--- src/rtl/regfile_wb_arbiter_pkg.sv ---
// Shared CPU definitions for the register-file writeback arbiter.
package cpu_pkg;

   localparam int unsigned REG_ADDR_W = 5;
   localparam int unsigned DATA_W     = 32;

   // One buffered MDU result waiting for the register-file write port
   typedef struct packed {
      logic [REG_ADDR_W-1:0] regAddr;
      logic [DATA_W-1:0]     data;
   } wb_entry_t;

   // Which requester owns the write port this cycle
   typedef enum logic [1:0] {
      SrcNone,
      SrcA,
      SrcBuf
   } wr_src_e;

endpackage

--- src/rtl/regfile_wb_arbiter_if.sv ---
// Writeback arbiter bus: pipeline port A, MDU port B, decode hazard query
// and the registered register-file write port.
// Optional feature macro: RF_WB_BYPASS_EN adds the forwarding outputs.
interface regfile_wb_arbiter_if;
   import cpu_pkg::*;

   logic                  aValid;
   logic [REG_ADDR_W-1:0] aReg;
   logic [DATA_W-1:0]     aData;
   logic                  bValid;
   logic [REG_ADDR_W-1:0] bReg;
   logic [DATA_W-1:0]     bData;
   logic                  bReady;
   logic [REG_ADDR_W-1:0] qReg1;
   logic [REG_ADDR_W-1:0] qReg2;
   logic [REG_ADDR_W-1:0] qDest;
   logic                  hazard;
   logic                  pipeStall;
`ifdef RF_WB_BYPASS_EN
   logic                  fwdValid1;
   logic                  fwdValid2;
   logic [DATA_W-1:0]     fwdData1;
   logic [DATA_W-1:0]     fwdData2;
`endif
   logic                  regShouldWrite;
   logic [REG_ADDR_W-1:0] writeReg;
   logic [DATA_W-1:0]     writeData;

`ifdef RF_WB_BYPASS_EN
   modport master (
      output aValid, aReg, aData, bValid, bReg, bData, qReg1, qReg2, qDest,
      input  bReady, hazard, pipeStall, fwdValid1, fwdValid2, fwdData1, fwdData2,
      input  regShouldWrite, writeReg, writeData
   );
   modport slave (
      input  aValid, aReg, aData, bValid, bReg, bData, qReg1, qReg2, qDest,
      output bReady, hazard, pipeStall, fwdValid1, fwdValid2, fwdData1, fwdData2,
      output regShouldWrite, writeReg, writeData
   );
`else
   modport master (
      output aValid, aReg, aData, bValid, bReg, bData, qReg1, qReg2, qDest,
      input  bReady, hazard, pipeStall,
      input  regShouldWrite, writeReg, writeData
   );
   modport slave (
      input  aValid, aReg, aData, bValid, bReg, bData, qReg1, qReg2, qDest,
      output bReady, hazard, pipeStall,
      output regShouldWrite, writeReg, writeData
   );
`endif

endinterface

--- src/rtl/regfile_wb_arbiter_wb_fifo.sv ---
// MDU writeback buffer: FIFO storage with wrapping pointers and occupancy.
// All entries are exported so the owner can scan them for hazards.
module wb_fifo
   import cpu_pkg::*;
#(
   parameter  int unsigned DEPTH = 2,
   localparam int unsigned PTR_W = $clog2(DEPTH),
   localparam int unsigned CNT_W = PTR_W + 1
) (
   input  logic             CLK,
   input  logic             Reset,
   input  logic             i_push,
   input  wb_entry_t        i_pushEntry,
   input  logic             i_pop,
   output wb_entry_t        o_mem [DEPTH],
   output logic [PTR_W-1:0] o_rdPtr,
   output logic [CNT_W-1:0] o_count,
   output logic             o_full,
   output logic             o_empty,
   output wb_entry_t        o_head
);

   wb_entry_t        r_mem [DEPTH];
   logic [PTR_W-1:0] r_wrPtr;
   logic [PTR_W-1:0] r_rdPtr;
   logic [CNT_W-1:0] r_count;

   // Pointer and occupancy update; DEPTH is a power of two so pointers wrap naturally
   always_ff @(posedge CLK) begin
      if (Reset) begin
         r_wrPtr <= '0;
         r_rdPtr <= '0;
         r_count <= '0;
      end else begin
         if (i_push) r_wrPtr <= r_wrPtr + PTR_W'(1);
         if (i_pop)  r_rdPtr <= r_rdPtr + PTR_W'(1);
         case ({i_push, i_pop})
            2'b10:   r_count <= r_count + CNT_W'(1);
            2'b01:   r_count <= r_count - CNT_W'(1);
            default: r_count <= r_count;
         endcase
      end
   end

   // Entry storage; contents are only meaningful while counted as occupied
   always_ff @(posedge CLK) begin
      if (i_push) r_mem[r_wrPtr] <= i_pushEntry;
   end

   assign o_mem   = r_mem;
   assign o_rdPtr = r_rdPtr;
   assign o_count = r_count;
   assign o_full  = (r_count == CNT_W'(DEPTH));
   assign o_empty = (r_count == '0);
   assign o_head  = r_mem[r_rdPtr];

endmodule

--- src/rtl/regfile_wb_arbiter.sv ---
// Register-file writeback arbiter: pipeline WB (port A, no backpressure)
// and a buffered multi-cycle unit (port B) share one registered write port.
// Also owns the head wait counter, pipeline stall and decode hazard check.
// Optional feature macro: RF_WB_BYPASS_EN forwards buffered results to the
// decode source operands instead of raising a hazard.
module regfile_wb_arbiter
   import cpu_pkg::*;
#(
   parameter int unsigned DEPTH    = 2,
   parameter int unsigned MAX_WAIT = 4
) (
   input logic                 CLK,
   input logic                 Reset,
   regfile_wb_arbiter_if.slave bus
);

   localparam int unsigned PTR_W  = $clog2(DEPTH);
   localparam int unsigned CNT_W  = PTR_W + 1;
   localparam int unsigned WAIT_W = $clog2(MAX_WAIT + 1);

   wb_entry_t             w_mem [DEPTH];
   wb_entry_t             w_head;
   wb_entry_t             w_pushEntry;
   logic [PTR_W-1:0]      w_rdPtr;
   logic [CNT_W-1:0]      w_count;
   logic                  w_full;
   logic                  w_empty;
   logic                  w_bFire;
   logic                  w_push;
   logic                  w_pop;
   logic                  w_pipeStall;
   wr_src_e               w_src;
   logic                  w_destHit;
   logic                  w_src1Hit;
   logic                  w_src2Hit;
`ifdef RF_WB_BYPASS_EN
   logic [DATA_W-1:0]     w_src1Data;
   logic [DATA_W-1:0]     w_src2Data;
`endif

   logic [WAIT_W-1:0]     r_waitCnt;
   logic                  r_stallQ;
   logic                  r_protoErr;
   logic                  r_regShouldWrite;
   logic [REG_ADDR_W-1:0] r_writeReg;
   logic [DATA_W-1:0]     r_writeData;

   // A full buffer can still take a result when the head leaves this cycle
   assign bus.bReady  = !w_full || w_pop;
   assign w_bFire     = bus.bValid && bus.bReady;
   // r0 results complete the handshake but are never stored
   assign w_push      = w_bFire && (bus.bReg != '0);
   assign w_pushEntry = '{regAddr: bus.bReg, data: bus.bData};

   wb_fifo #(
      .DEPTH (DEPTH)
   ) u_wb_fifo (
      .CLK         (CLK),
      .Reset       (Reset),
      .i_push      (w_push),
      .i_pushEntry (w_pushEntry),
      .i_pop       (w_pop),
      .o_mem       (w_mem),
      .o_rdPtr     (w_rdPtr),
      .o_count     (w_count),
      .o_full      (w_full),
      .o_empty     (w_empty),
      .o_head      (w_head)
   );

   // Arbitration: any pipeline request owns the port, buffer head only when A is idle
   always_comb begin
      w_src = SrcNone;
      if (bus.aValid) begin
         if (bus.aReg != '0) w_src = SrcA;
      end else if (!w_empty) begin
         w_src = SrcBuf;
      end
   end

   assign w_pop = (w_src == SrcBuf);

   // Registered single write port to the register file
   always_ff @(posedge CLK) begin
      if (Reset) begin
         r_regShouldWrite <= 1'b0;
         r_writeReg       <= '0;
         r_writeData      <= '0;
      end else begin
         r_regShouldWrite <= (w_src != SrcNone);
         case (w_src)
            SrcA: begin
               r_writeReg  <= bus.aReg;
               r_writeData <= bus.aData;
            end
            SrcBuf: begin
               r_writeReg  <= w_head.regAddr;
               r_writeData <= w_head.data;
            end
            default: begin
               r_writeReg  <= r_writeReg;
               r_writeData <= r_writeData;
            end
         endcase
      end
   end

   assign bus.regShouldWrite = r_regShouldWrite;
   assign bus.writeReg       = r_writeReg;
   assign bus.writeData      = r_writeData;

   // Head starvation counter, saturating at MAX_WAIT
   always_ff @(posedge CLK) begin
      if (Reset) begin
         r_waitCnt <= '0;
      end else if (w_empty || w_pop) begin
         r_waitCnt <= '0;
      end else if (r_waitCnt != WAIT_W'(MAX_WAIT)) begin
         r_waitCnt <= r_waitCnt + WAIT_W'(1);
      end
   end

   assign w_pipeStall   = (r_waitCnt == WAIT_W'(MAX_WAIT)) || w_full;
   assign bus.pipeStall = w_pipeStall;

   // Sticky flag for a pipeline that kept writing one cycle after being stalled
   always_ff @(posedge CLK) begin
      if (Reset) begin
         r_stallQ   <= 1'b0;
         r_protoErr <= 1'b0;
      end else begin
         r_stallQ   <= w_pipeStall;
         r_protoErr <= r_protoErr || (r_stallQ && bus.aValid);
      end
   end

   a_no_proto_err: assert property (@(posedge CLK) disable iff (Reset) !r_protoErr);

   // Pending-write scan, oldest to youngest so the last match is the youngest;
   // stored and incoming registers are never r0, so a zero query cannot match
   always_comb begin
      logic [PTR_W-1:0] slot;
      w_destHit  = 1'b0;
      w_src1Hit  = 1'b0;
      w_src2Hit  = 1'b0;
`ifdef RF_WB_BYPASS_EN
      w_src1Data = '0;
      w_src2Data = '0;
`endif
      for (int unsigned k = 0; k < DEPTH; k++) begin
         slot = w_rdPtr + PTR_W'(k);
         if (CNT_W'(k) < w_count) begin
            if (w_mem[slot].regAddr == bus.qDest) w_destHit = 1'b1;
            if (w_mem[slot].regAddr == bus.qReg1) begin
               w_src1Hit  = 1'b1;
`ifdef RF_WB_BYPASS_EN
               w_src1Data = w_mem[slot].data;
`endif
            end
            if (w_mem[slot].regAddr == bus.qReg2) begin
               w_src2Hit  = 1'b1;
`ifdef RF_WB_BYPASS_EN
               w_src2Data = w_mem[slot].data;
`endif
            end
         end
      end
      // A result being accepted this cycle is the youngest pending write
      if (w_push) begin
         if (bus.bReg == bus.qDest) w_destHit = 1'b1;
         if (bus.bReg == bus.qReg1) begin
            w_src1Hit  = 1'b1;
`ifdef RF_WB_BYPASS_EN
            w_src1Data = bus.bData;
`endif
         end
         if (bus.bReg == bus.qReg2) begin
            w_src2Hit  = 1'b1;
`ifdef RF_WB_BYPASS_EN
            w_src2Data = bus.bData;
`endif
         end
      end
   end

`ifdef RF_WB_BYPASS_EN
   assign bus.hazard    = w_destHit;
   assign bus.fwdValid1 = w_src1Hit;
   assign bus.fwdValid2 = w_src2Hit;
   assign bus.fwdData1  = w_src1Data;
   assign bus.fwdData2  = w_src2Data;
`else
   assign bus.hazard    = w_destHit || w_src1Hit || w_src2Hit;
`endif

endmodule

--- src/flat_wrapper.sv ---
// flat-port wrapper written by rule: the top's interface ports become plain ports
module regfile_wb_arbiter_flat import cpu_pkg::*;
#(
   parameter int unsigned DEPTH    = 2,
   parameter int unsigned MAX_WAIT = 4
)
  (CLK, Reset, bus_aValid, bus_aReg, bus_aData, bus_bValid, bus_bReg, bus_bData, bus_qReg1, bus_qReg2, bus_qDest, bus_bReady, bus_hazard, bus_pipeStall, bus_regShouldWrite, bus_writeReg, bus_writeData);
  regfile_wb_arbiter_if bus_i ();
  input logic CLK;
  input logic Reset;
  input wire logic [$bits(bus_i.aValid)-1:0] bus_aValid;
  input wire logic [$bits(bus_i.aReg)-1:0] bus_aReg;
  input wire logic [$bits(bus_i.aData)-1:0] bus_aData;
  input wire logic [$bits(bus_i.bValid)-1:0] bus_bValid;
  input wire logic [$bits(bus_i.bReg)-1:0] bus_bReg;
  input wire logic [$bits(bus_i.bData)-1:0] bus_bData;
  input wire logic [$bits(bus_i.qReg1)-1:0] bus_qReg1;
  input wire logic [$bits(bus_i.qReg2)-1:0] bus_qReg2;
  input wire logic [$bits(bus_i.qDest)-1:0] bus_qDest;
  output wire logic [$bits(bus_i.bReady)-1:0] bus_bReady;
  output wire logic [$bits(bus_i.hazard)-1:0] bus_hazard;
  output wire logic [$bits(bus_i.pipeStall)-1:0] bus_pipeStall;
  output wire logic [$bits(bus_i.regShouldWrite)-1:0] bus_regShouldWrite;
  output wire logic [$bits(bus_i.writeReg)-1:0] bus_writeReg;
  output wire logic [$bits(bus_i.writeData)-1:0] bus_writeData;
  assign bus_i.aValid = bus_aValid;
  assign bus_i.aReg = bus_aReg;
  assign bus_i.aData = bus_aData;
  assign bus_i.bValid = bus_bValid;
  assign bus_i.bReg = bus_bReg;
  assign bus_i.bData = bus_bData;
  assign bus_i.qReg1 = bus_qReg1;
  assign bus_i.qReg2 = bus_qReg2;
  assign bus_i.qDest = bus_qDest;
  assign bus_bReady = bus_i.bReady;
  assign bus_hazard = bus_i.hazard;
  assign bus_pipeStall = bus_i.pipeStall;
  assign bus_regShouldWrite = bus_i.regShouldWrite;
  assign bus_writeReg = bus_i.writeReg;
  assign bus_writeData = bus_i.writeData;
  regfile_wb_arbiter #(.DEPTH(DEPTH), .MAX_WAIT(MAX_WAIT)) u_core (.CLK(CLK), .Reset(Reset), .bus(bus_i));
endmodule
--- config.mk ---
export PLATFORM = ihp-sg13g2
export DESIGN_NAME = regfile_wb_arbiter_flat
export DESIGN_NICKNAME = d
export VERILOG_FILES = /design/src/rtl/regfile_wb_arbiter_pkg.sv /design/src/rtl/regfile_wb_arbiter_if.sv /design/src/rtl/regfile_wb_arbiter_wb_fifo.sv /design/src/rtl/regfile_wb_arbiter.sv /design/src/flat_wrapper.sv
export SDC_FILE = /design/constraint.sdc
export NUM_CORES = 1
export LEC_CHECK = 0
export CAP_MARGIN = 20
export CORE_ASPECT_RATIO = 1.25
export CORE_MARGIN = 20
export CORE_UTILIZATION = 60
export DETAILED_ROUTE_END_ITERATION = 6
export DONT_BUFFER_PORTS = 1
export PLACE_DENSITY = 0.79
export REMOVE_ABC_BUFFERS = 1
export SLEW_MARGIN = 5
export SYNTH_ARGS = -nofsm -noshare
export SYNTH_HDL_FRONTEND = slang
export SYNTH_HIERARCHICAL = 1
export SYNTH_SLANG_ARGS = --single-unit
--- constraint.sdc ---
create_clock -name CLK -period 1.5 [get_ports CLK]
set_input_delay 0 -clock CLK [delete_from_list [all_inputs] [get_ports CLK]]
set_output_delay 0 -clock CLK [all_outputs]
set_load 0.02 [all_outputs]
==> impl_metrics.yaml, run 1 <==
outcome:
  status: "finished with violations"
  violations: "max-fanout violations, negative setup slack"
timing:
  fanout_violations: 1
  timing.hold.ws_ns: 0.003735
  slew_headroom_pct: 81.64
  setup_tns_ns: -0.03697
  min_period_over_period_pct: 102.5
  final-hold-violation-count: 0
  skew_ns: 0.006618
  slew_viol_final: 0
  fin_crit_ns: 1.537
  tightest_slew_ns: 0.4605
  max_freq_mhz: 650.6
  rsz0062_at_grt: "true"
  setup_viol: 1
  fin_ws_ns: -0.03697
yosys:
  synth.distinct_cells: 31
  syn_area_um2: 11520
  yosysWarnings: 5
  synth-seq-cells: 119
  synthCells: 535
  postSynthAreaPerCell_um2: 21.53
  ys_seq_area_share_pct: 50.61
detailed_routing:
  wl_per_cell_um: 29.35
  first_pass_iters: 5
  route.final.wire_length_mm: 23.75
  drc: 0
  postRouteAntennaNets: 0
  via_count: 4589
  drt_iter0_drc: 198
  viasPerCell: 5.672
clock_tree:
  cts_made_buffers: 49
  cts_max_level: 5
  clock_sinks: 119
  root_buffer: "buf_8"
  insertion_delay_ns: 0.36
  clk_pin_slew_ns: 0.02
  cts_tree: "done"
  clockBufferDepth: 3
power_and_ir_drop:
  power.leakage_uw: 0.3682
  powerDensity_nw_per_um2: 944.0
  ir_drop_uv: 21450
cells_and_area:
  syn2layout_area_growth_pct: 31.42
  final_cells: 809
  final_cell_mix: "mux2_1 (143), tiehi (119), dfrbpq_1 (118)"
  nFillCells: 638
  multi_input_area_um2: 5102
  mostFrequentLayoutCell: "mux2_1"
  final_layout_size_suffix_gt1_share_pct: 12.24
  diodes: 0
  nNetsFinal: 895
  layout.area.seq_um2: 5831
worst_hold_path:
  hold_class: "primary input to flip-flop"
flow_run:
  maxCapViolations: 0
floorplanning:
  die_h_um: 194.9
  start_util_pct: 61.76
  num_tap_cells: 0
  placement_rows: 40
  core_area_um2: 18650
  ios: 134
  fp.dieArea_um2: 31950
  die_w_um: 163.9
grt:
  grt_max_degree: 45
  grt_pass1_wl_mm: 35.52
  grt_pass1_vias: 4800
  grt-ovfl-total: 0
  antenna_found_initial: 0
  grt.total_usage_pct: 9.867
worst_setup_path:
  worstPathArrival_ns: 1.54
  worstSetupEndpointType: "output port"
  crit_type: "flip-flop to output port"
  cp-start-kind: "flip-flop"
  critPathRequiredTime_ns: 1.50
  crit_fanout: 8
place:
  placed_cells: 663
  place.gp.congestion: 0.5292
  io_buffer_count: 0
  hpwl_mm: 16.24
==> logic make-up (layout without fill, tap and decap cells) <==
| group | Yosys count | count (layout) | share of synthesized area, % |
|---|---|---|---|
| flops | 119 | 119 | 50.61 |
| simple gates | 156 | 156 | 11.73 |
| mux | 154 | 154 | 24.37 |
| xor+xnor | 51 | 51 | 6.426 |
| compound gates | 19 | 19 | 1.574 |
| other cells | 2 | 119 | 0.1260 |
| buf+inv | 34 | 191 | 5.166 |
==> sequential cells by signal (all words and copies together) (netlist names) <==
| name | cells |
|---|---|
| u_core/bus.regShouldWrite | 1 |
| u_core/bus.writeData | 32 |
| u_core/bus.writeReg | 5 |
| u_core/r_waitCnt | 3 |
| u_core/u_wb_fifo/o_count | 2 |
| u_core/u_wb_fifo/o_mem | 74 |
| u_core/u_wb_fifo/o_rdPtr | 1 |
| u_core/u_wb_fifo/r_wrPtr | 1 |
==> report_power, final <==
group          internal (µW)  total [µW]  switching [µW]
clock network           3170        4420            1250
registers               5960        6620             666
logic                   1870        3250            1390
==> worst max-delay path, cell delays in order, from the launching register on <==
cell and delay [ns]:
dfrbpq_2 0.21, buf_8 0.10, mux2_2 0.21, xor2_1 0.12, nor3_2 0.10, nand3_1 0.17
a21oi_1 0.11, or4_1 0.16
==> area by class of cell <==
type	instances	share of cell area, %
Clock buffer	49	9.935
Clock inverter	9	0.3236
Inverter	5	0.2277
Multi-Input combinational cell	380	33.70
Sequential cell	119	38.52
Tie cell	119	5.705
Timing Repair Buffer	128	11.59
==> per-stage QoR <==
stage          power [µW]  instance area (µm²)  utilization, %  setup slack, ns
2_1_floorplan        8886                11810               -          -0.6184
3_3_place_gp         9446                12200           65.40           0.1179
3_5_place_dp         9585                12200           65.40          0.07321
4_1_cts             14270                15070           80.81         -0.02455
5_1_grt             14840                15140           81.17          -0.1326
6_report            14290                15140           81.17         -0.03697
==> timing repair <==
| action | in CTS | in global routing |
|---|---|---|
| hold buffers | 77 | 0 |
| setup buffers | 3 | 0 |
| gates resized for setup | 11 | 6 |
| pin swaps | 3 | 0 |
| endpoints found under the setup margin | 1 | 62 |
| hold endpoints to repair | 119 | 0 |
==> worst paths after layout <==
check,from,to,slack [ns],cells after the start
max,u_core/u_wb_fifo/o_rdPtr$_SDFFE_PP0P_,bus_hazard,-0.04,7
max reg2reg,u_core/u_wb_fifo/o_count[0]$_SDFFE_PP0P_,u_core/u_wb_fifo/o_mem[42]$_DFFE_PP_,0.13,9
min,bus_bReg[1],u_core/u_wb_fifo/r_wrPtr$_SDFFE_PP0P_,0.004,4
min reg2reg,u_core/r_waitCnt[0]$_SDFFE_PP0P_,u_core/r_waitCnt[0]$_SDFFE_PP0P_,0.30,1
==> Yosys cell counts (all sizes together) <==
library cell | instances | area, µm²
tiehi | 2 | 14.52
a21oi | 14 | 127.0
or2 | 1 | 9.072
nor2b | 5 | 45.36
and3 | 1 | 12.70
a22oi | 3 | 32.55
nand3 | 6 | 54.43
nor3 | 42 | 468.1
o21ai | 1 | 9.072
mux2 | 154 | 2807
inv | 5 | 32.66
dfrbpq | 119 | 5830
nor2 | 82 | 598.8
nand2b | 1 | 9.072
nand2 | 14 | 105.2
and2 | 1 | 9.072
buf | 29 | 562.5
nor4 | 1 | 10.89
or4 | 2 | 29.03
a21o | 1 | 12.70
xor2 | 37 | 537.1
xnor2 | 14 | 203.2
==> per-layer routing <==
layer   wire, µm  up-vias  track usage, %
Metal1         -     2366               -
Metal2     13840     2129           26.86
Metal3      9258       94           13.61
Metal4       644        0          0.3602
Metal5         0        -               0
Power figures use the tool's default switching activity.
==> run 2: changes to the inputs <==
--- a/config.mk
+++ b/config.mk
@@ -11,7 +11,7 @@
 export CORE_UTILIZATION = 60
 export DETAILED_ROUTE_END_ITERATION = 6
 export DONT_BUFFER_PORTS = 1
-export PLACE_DENSITY = 0.79
+export PLACE_DENSITY = 0.85
 export REMOVE_ABC_BUFFERS = 1
 export SLEW_MARGIN = 5
 export SYNTH_ARGS = -nofsm -noshare
==> run 2 against run 1 <==
  * The flow still finishes with violations (max-fanout violations, negative setup slack)
  * Register-to-register slack worse by 0.06 ns
  * Clock power hardly changed
  * Final cell count up 0.87%
  * Global-route usage is 0.58 points higher
  * Hold slack better by 0.045 ns
  * Fmax shrank 0.37%
  * Core utilization increased by 0.37 points
  * Critical endpoint unchanged
  * Largest cell class unchanged
==> impl_metrics.yaml, run 2 (synthesized netlist as in run 1, its figures left out) <==
outcome:
  status: "finished with violations"
  violations: "max-fanout violations, negative setup slack"
clock_tree:
  root_buffer: "buf_8"
  clock_sinks: 119
  cts_made_buffers: 49
  clockBufferDepth: 3
  cts_max_level: 5
  cts_tree: "done"
  clk_pin_slew_ns: 0.02
  insertion_delay_ns: 0.37
worst_setup_path:
  worstPathArrival_ns: 1.54
  crit_type: "flip-flop to output port"
  crit_fanout: 8
  reg2reg_depth: 8
  worstSetupEndpointType: "output port"
  critPathRequiredTime_ns: 1.50
  cp-start-kind: "flip-flop"
worst_hold_path:
  hold_class: "primary input to flip-flop"
  holdPathStages: 4
timing:
  tightest_slew_ns: 0.2659
  fanout_violations: 1
  max_freq_mhz: 648.3
  min_period_over_period_pct: 102.8
  setup_viol: 1
  slew_headroom_pct: 89.40
  timing.hold.ws_ns: 0.04887
  slew_viol_final: 0
  final-hold-violation-count: 0
  skew_ns: 0.01355
  fin_crit_ns: 1.543
  rsz0062_at_grt: "true"
  fin_ws_ns: -0.04260
detailed_routing:
  wl_per_cell_um: 30.73
  drc: 0
  viasPerCell: 5.879
  drt_iter0_drc: 246
  first_pass_iters: 5
  route.final.wire_length_mm: 25.08
  postRouteAntennaNets: 0
  via_count: 4797
cells_and_area:
  layout.area.seq_um2: 5833
  final_cells: 816
  syn2layout_area_growth_pct: 32.02
  final_core_util_pct: 81.54
  nNetsFinal: 902
  mostFrequentLayoutCell: "mux2_1"
  multi_input_area_um2: 5111
  diodes: 0
  final_cell_mix: "mux2_1 (142), tiehi (119), dfrbpq_1 (117)"
  largest_register_ffs: 74
  final_layout_size_suffix_gt1_share_pct: 12.75
  stdcell_area_um2: 15210
  nFillCells: 611
power_and_ir_drop:
  ir_drop_uv: 10570
  total_power_uw: 14410
  powerDensity_nw_per_um2: 947.6
  power.leakage_uw: 0.3688
floorplanning:
  placement_rows: 40
  die_w_um: 163.9
  fp.dieArea_um2: 31950
  core_area_um2: 18650
  num_tap_cells: 0
  ios: 134
  die_h_um: 194.9
  start_util_pct: 61.76
grt:
  grt_max_degree: 45
  grt.total_usage_pct: 10.45
  grt_pass1_vias: 4988
  grt-ovfl-total: 0
  antenna_found_initial: 0
  grt_pass1_wl_mm: 37.48
place:
  io_buffer_count: 0
  placed_cells: 665
  place.gp.congestion: 0.5334
  placement.cell_area_um2: 12190
  hpwl_mm: 16.68
flow_run:
  maxCapViolations: 0
run 2: changes by cell type in the layout (fill, tap and decap cells not counted), moves of 2 or more:
cell,previous run,this run
buf_4,1,5
buf_8,39,35
dlygate4sd3_1,77,81
buf_2,12,14
run 2: power by group:
part	internal (µW)	switching (µW)
combinational	1880	1440
clock	3170	1270
sequential	5960	691
total	11000	3400
run 2: final timing paths:
| path | start | end | slack, ns |
|---|---|---|---|
| max | u_core/u_wb_fifo/o_rdPtr$_SDFFE_PP0P_ | bus_hazard | -0.04 |
| min | bus_bReg[1] | u_core/u_wb_fifo/r_wrPtr$_SDFFE_PP0P_ | 0.05 |
| min reg2reg | u_core/r_waitCnt[0]$_SDFFE_PP0P_ | u_core/r_waitCnt[0]$_SDFFE_PP0P_ | 0.30 |
| max reg2reg | u_core/u_wb_fifo/o_count[1]$_SDFFE_PP0P_ | u_core/u_wb_fifo/o_mem[61]$_DFFE_PP_ | 0.07 |
run 2: cell type report:
class,count,area share (%)
clock buffer,49,9.890
clock inverter,9,0.3221
inverter,5,0.2505
multi-input combinational,380,33.61
sequential,119,38.36
tie,119,5.679
timing repair buffer,135,11.89
run 2: metrics by stage:
| stage | TNS (ns) | worst slack [ns] |
|---|---|---|
| after floorplan | -60.22 | -0.6184 |
| after global placement | 0 | 0.08494 |
| after detailed placement | -0.001700 | -0.0008585 |
| after CTS | -0.03911 | -0.03911 |
| after global routing | -0.1256 | -0.1109 |
| final | -0.04260 | -0.04260 |
run 2: metal layers:
metal / vias up / track usage [%] / wire length [µm]
Metal1: 2386 / - / -
Metal2: 2282 / 28.97 / 14590
Metal3: 124 / 14.13 / 9645
Metal4: 5 / 0.2217 / 814
Metal5: - / 0 / 27
run 2: critical path, stage by stage, from the launching register on:
cell      delay (ns)
dfrbpq_2        0.21
buf_8           0.10
mux2_2          0.20
xor2_1          0.12
nor3_2          0.08
a22oi_1         0.11
a21oi_1         0.09
or4_1           0.29
run 2: repair_timing:
action,4_1_cts,5_1_grt
gates resized for setup,8,14
endpoints found under the setup margin,10,59
hold buffers,80,1
endpoints found under the hold margin,119,1
cloned,0,0
setup buffers,2,3
pin swaps,3,4
==> run 3: changes to the inputs <==
--- a/config.mk
+++ b/config.mk
@@ -5,6 +5,7 @@
 export SDC_FILE = /design/constraint.sdc
 export NUM_CORES = 1
 export LEC_CHECK = 0
+export ABC_AREA = 1
 export CAP_MARGIN = 20
 export CORE_ASPECT_RATIO = 1.25
 export CORE_MARGIN = 20
@@ -13,6 +14,7 @@
 export DONT_BUFFER_PORTS = 1
 export PLACE_DENSITY = 0.85
 export REMOVE_ABC_BUFFERS = 1
+export SETUP_SLACK_MARGIN = 0.3
 export SLEW_MARGIN = 5
 export SYNTH_ARGS = -nofsm -noshare
 export SYNTH_HDL_FRONTEND = slang
==> run 3 against run 2 <==
  * Critical path type unchanged
  * Register-to-register slack barely moved
  * Power rose by 8.7%
  * The run still ends with max-fanout violations, negative setup slack unresolved
  * Non-clock buffer count rose by 63
  * Combinational power rose by 33%
  * Flip-flop and latch count did not move
  * Highest routed layer unchanged
  * Final area rose by 15%
  * Largest power group unchanged
  * Final cell count rose by 31%
  * Setup slack got worse by 0.074 ns
  * Via count rose by 55%
  * Synthesized cell count rose by 38%
  * Fmax fell by 4.6%
  * Sequential power rose by 0.6%
==> impl_metrics.yaml, run 3 <==
outcome:
  status: "finished with violations"
  violations: "max-fanout violations, negative setup slack"
grt:
  antenna_found_initial: 0
  grt-ovfl-total: 0
  grt_max_degree: 17
  grt_pass1_wl_mm: 42.49
  grt.total_usage_pct: 11.66
  grt_pass1_vias: 5941
floorplanning:
  die_h_um: 195.5
  core_area_um2: 18720
  ios: 134
  placement_rows: 40
  fp.dieArea_um2: 32140
  die_w_um: 164.4
  num_tap_cells: 0
  start_util_pct: 61.99
clock_tree:
  cts_tree: "done"
  cts_made_buffers: 49
  cts_max_level: 5
  root_buffer: "buf_8"
  clock_sinks: 119
  clockBufferDepth: 3
  clk_pin_slew_ns: 0.03
  insertion_delay_ns: 0.37
worst_setup_path:
  crit_type: "flip-flop to output port"
  r2r_end: "u_core/u_wb_fifo/o_mem[1]$_DFFE_PP_"
  crit_fanout: 5
  cp_cell_sequence: "inv_4 -> buf_1 -> nand2_1 -> nand2_1 -> nand2_1 -> nand2_1 -> nor2_1 -> nand3_1 -> nand3_1 -> nand2_1 -> nand3_1 -> buf_4"
  timing.critical_path.from: "u_core/u_wb_fifo/o_rdPtr$_SDFFE_PP0P_"
  rrSetupSlack_ns: 0.06
  reg2reg_depth: 13
  rr_startpoint: "u_core/u_wb_fifo/o_count[1]$_SDFFE_PP0P_"
  cp_slowest_stage_delay_ns: 0.23
  cp_common_cell: "nand2_1"
  crit_end: "bus_hazard"
  critPathRequiredTime_ns: 1.50
  crit_path_top_delay_cell: "dfrbpq_2"
  worstSetupEndpointType: "output port"
  worstPathArrival_ns: 1.62
  cp-start-kind: "flip-flop"
flow_run:
  maxCapViolations: 0
power_and_ir_drop:
  power.leakage_uw: 0.3147
  ir_drop_uv: 16160
  powerDensity_nw_per_um2: 894.4
detailed_routing:
  postRouteAntennaNets: 0
  first_pass_iters: 5
  viasPerCell: 6.957
  drt_iter0_drc: 841
  wl_per_cell_um: 36.36
  route.final.wire_length_mm: 38.87
  via_count: 7437
  drc: 0
cells_and_area:
  nFillCells: 313
  syn2layout_area_growth_pct: 50.93
  layout.area.seq_um2: 5835
  diodes: 0
  nNetsFinal: 1155
  mostFrequentLayoutCell: "tiehi"
  final_layout_size_suffix_gt1_share_pct: 17.03
  largest_register_ffs: 74
  final_cell_mix: "tiehi (119), dfrbpq_1 (116), o21ai_1 (113)"
  multi_input_area_um2: 5053
yosys:
  synth.most_common_cell: "nand2_1"
  yosysTopAreaCellShare_pct: 50.23
  ys_seq_area_share_pct: 50.23
  synthCells: 737
  synth-seq-cells: 119
  postSynthAreaPerCell_um2: 15.75
  synth.distinct_cells: 29
  syn_area_um2: 11610
  synthTopCellsByCount: "nand2_1 (137), dfrbpq_1 (119), o21ai_1 (113)"
  synth-main-ff-cell: "dfrbpq_1"
  yosysWarnings: 5
  yosysTopAreaCell: "dfrbpq_1"
  synthTopCellsByArea: "dfrbpq_1 (50%), o21ai_1 (8.8%), nand2_1 (8.6%), a21oi_1 (6.4%), mux2_1 (5.8%)"
timing:
  slew_viol_final: 0
  setup_tns_ns: -0.1168
  timing.hold.ws_ns: 0.09353
  fanout_violations: 1
  min_period_over_period_pct: 107.8
  fin_ws_ns: -0.1168
  setup_viol: 1
  tightest_slew_ns: 0.2631
  final-hold-violation-count: 0
  slew_headroom_pct: 89.51
  fin_crit_ns: 1.617
  rsz0062_at_grt: "true"
  skew_ns: 0.008095
  max_freq_mhz: 618.5
place:
  io_buffer_count: 0
  place.gp.congestion: 0.5374
  hpwl_mm: 18.76
  dpl_worst_slack_ns: -0.02847
worst_hold_path:
  hold_class: "primary input to flip-flop"
-- run 3: cell count changes in the layout (fill, tap and decap cells not counted), moves of 34 or more --
| cell | before | now |
|---|---|---|
| a21oi_1 | 14 | 78 |
| buf_16 | 16 | 53 |
| inv_1 | 12 | 67 |
| mux2_1 | 142 | 37 |
| nand2_1 | 13 | 103 |
| nand2_2 | 1 | 46 |
| nor2_1 | 81 | 21 |
| nor2b_1 | 5 | 39 |
| o21ai_1 | 1 | 113 |
-- run 3: final cells by class --
cell class              count  area share, %
inverters                  61          1.968
tie cells                 119          4.930
multi-input cells         514          28.85
flip-flops and latches    119          33.31
clock inverters             9         0.2796
repair buffers            198          22.08
clock buffers              49          8.586
-- run 3: worst min path at each step --
stage | startpoint | cells past startpoint | to | slack (ns)
3_3_place_gp | Reset | 1 | u_core/u_wb_fifo/r_wrPtr$_SDFFE_PP0P_ | 0.06
5_1_grt | bus_bReg[0] | 6 | u_core/u_wb_fifo/o_mem[72]$_DFFE_PP_ | 0.09
4_1_cts | bus_bReg[0] | 5 | u_core/u_wb_fifo/o_mem[72]$_DFFE_PP_ | 0.01
2_1_floorplan | Reset | 1 | u_core/u_wb_fifo/r_wrPtr$_SDFFE_PP0P_ | 0.05
3_5_place_dp | Reset | 1 | u_core/u_wb_fifo/o_count[0]$_SDFFE_PP0P_ | 0.06
6_report | bus_bReg[0] | 6 | u_core/u_wb_fifo/o_mem[72]$_DFFE_PP_ | 0.09
-- run 3: what timing repair did --
action,in CTS,in global routing
hold endpoints to repair,119,0
setup buffers,15,32
gates resized for setup,53,164
hold buffers,78,0
endpoints found under the setup margin,112,108
pin swaps,15,39
-- run 3: stage by stage --
stage / cells / total power [µW] / instance area [µm²] / util (%)
after global placement: 887 / 8913 / 12530 / 66.94
after CTS: 1038 / 13840 / 15670 / 83.69
after floorplan: 813 / 8230 / 11930 / -
final: 1069 / 15670 / 17520 / 93.56
after detailed placement: 887 / 9075 / 12530 / 66.94
after global routing: 1069 / 16120 / 17520 / 93.56
-- run 3: critical path: cells and delay by family, from the launching register on --
kind / cells / cell delay (ns)
and+or+nand+nor: 9 / 0.78
buffers and inverters: 3 / 0.23
DFF: 1 / 0.23
-- run 3: power by group --
| part | switching (µW) | internal [µW] |
|---|---|---|
| Combinational | 2190 | 2200 |
| Sequential | 834 | 5860 |
| Clock | 1400 | 3180 |
-- run 3: metal layers --
metal,wire [µm],global-route usage [%],part of all wire [%]
Metal5,91,0,0.23
Metal4,5576,0.9776,14
Metal3,13560,14.34,35
Metal2,19650,33.35,51
-- run 3: kinds of logic (layout without fill, tap and decap cells) --
family / count (synthesis) / in the layout / synth area share, %
compound gates: 199 / 199 / 15.62
buf+inv: 102 / 317 / 7.425
xor+xnor: 24 / 24 / 3.001
other cells: 2 / 119 / 0.1251
mux: 37 / 37 / 5.784
flops: 119 / 119 / 50.23
simple gates: 254 / 254 / 17.82
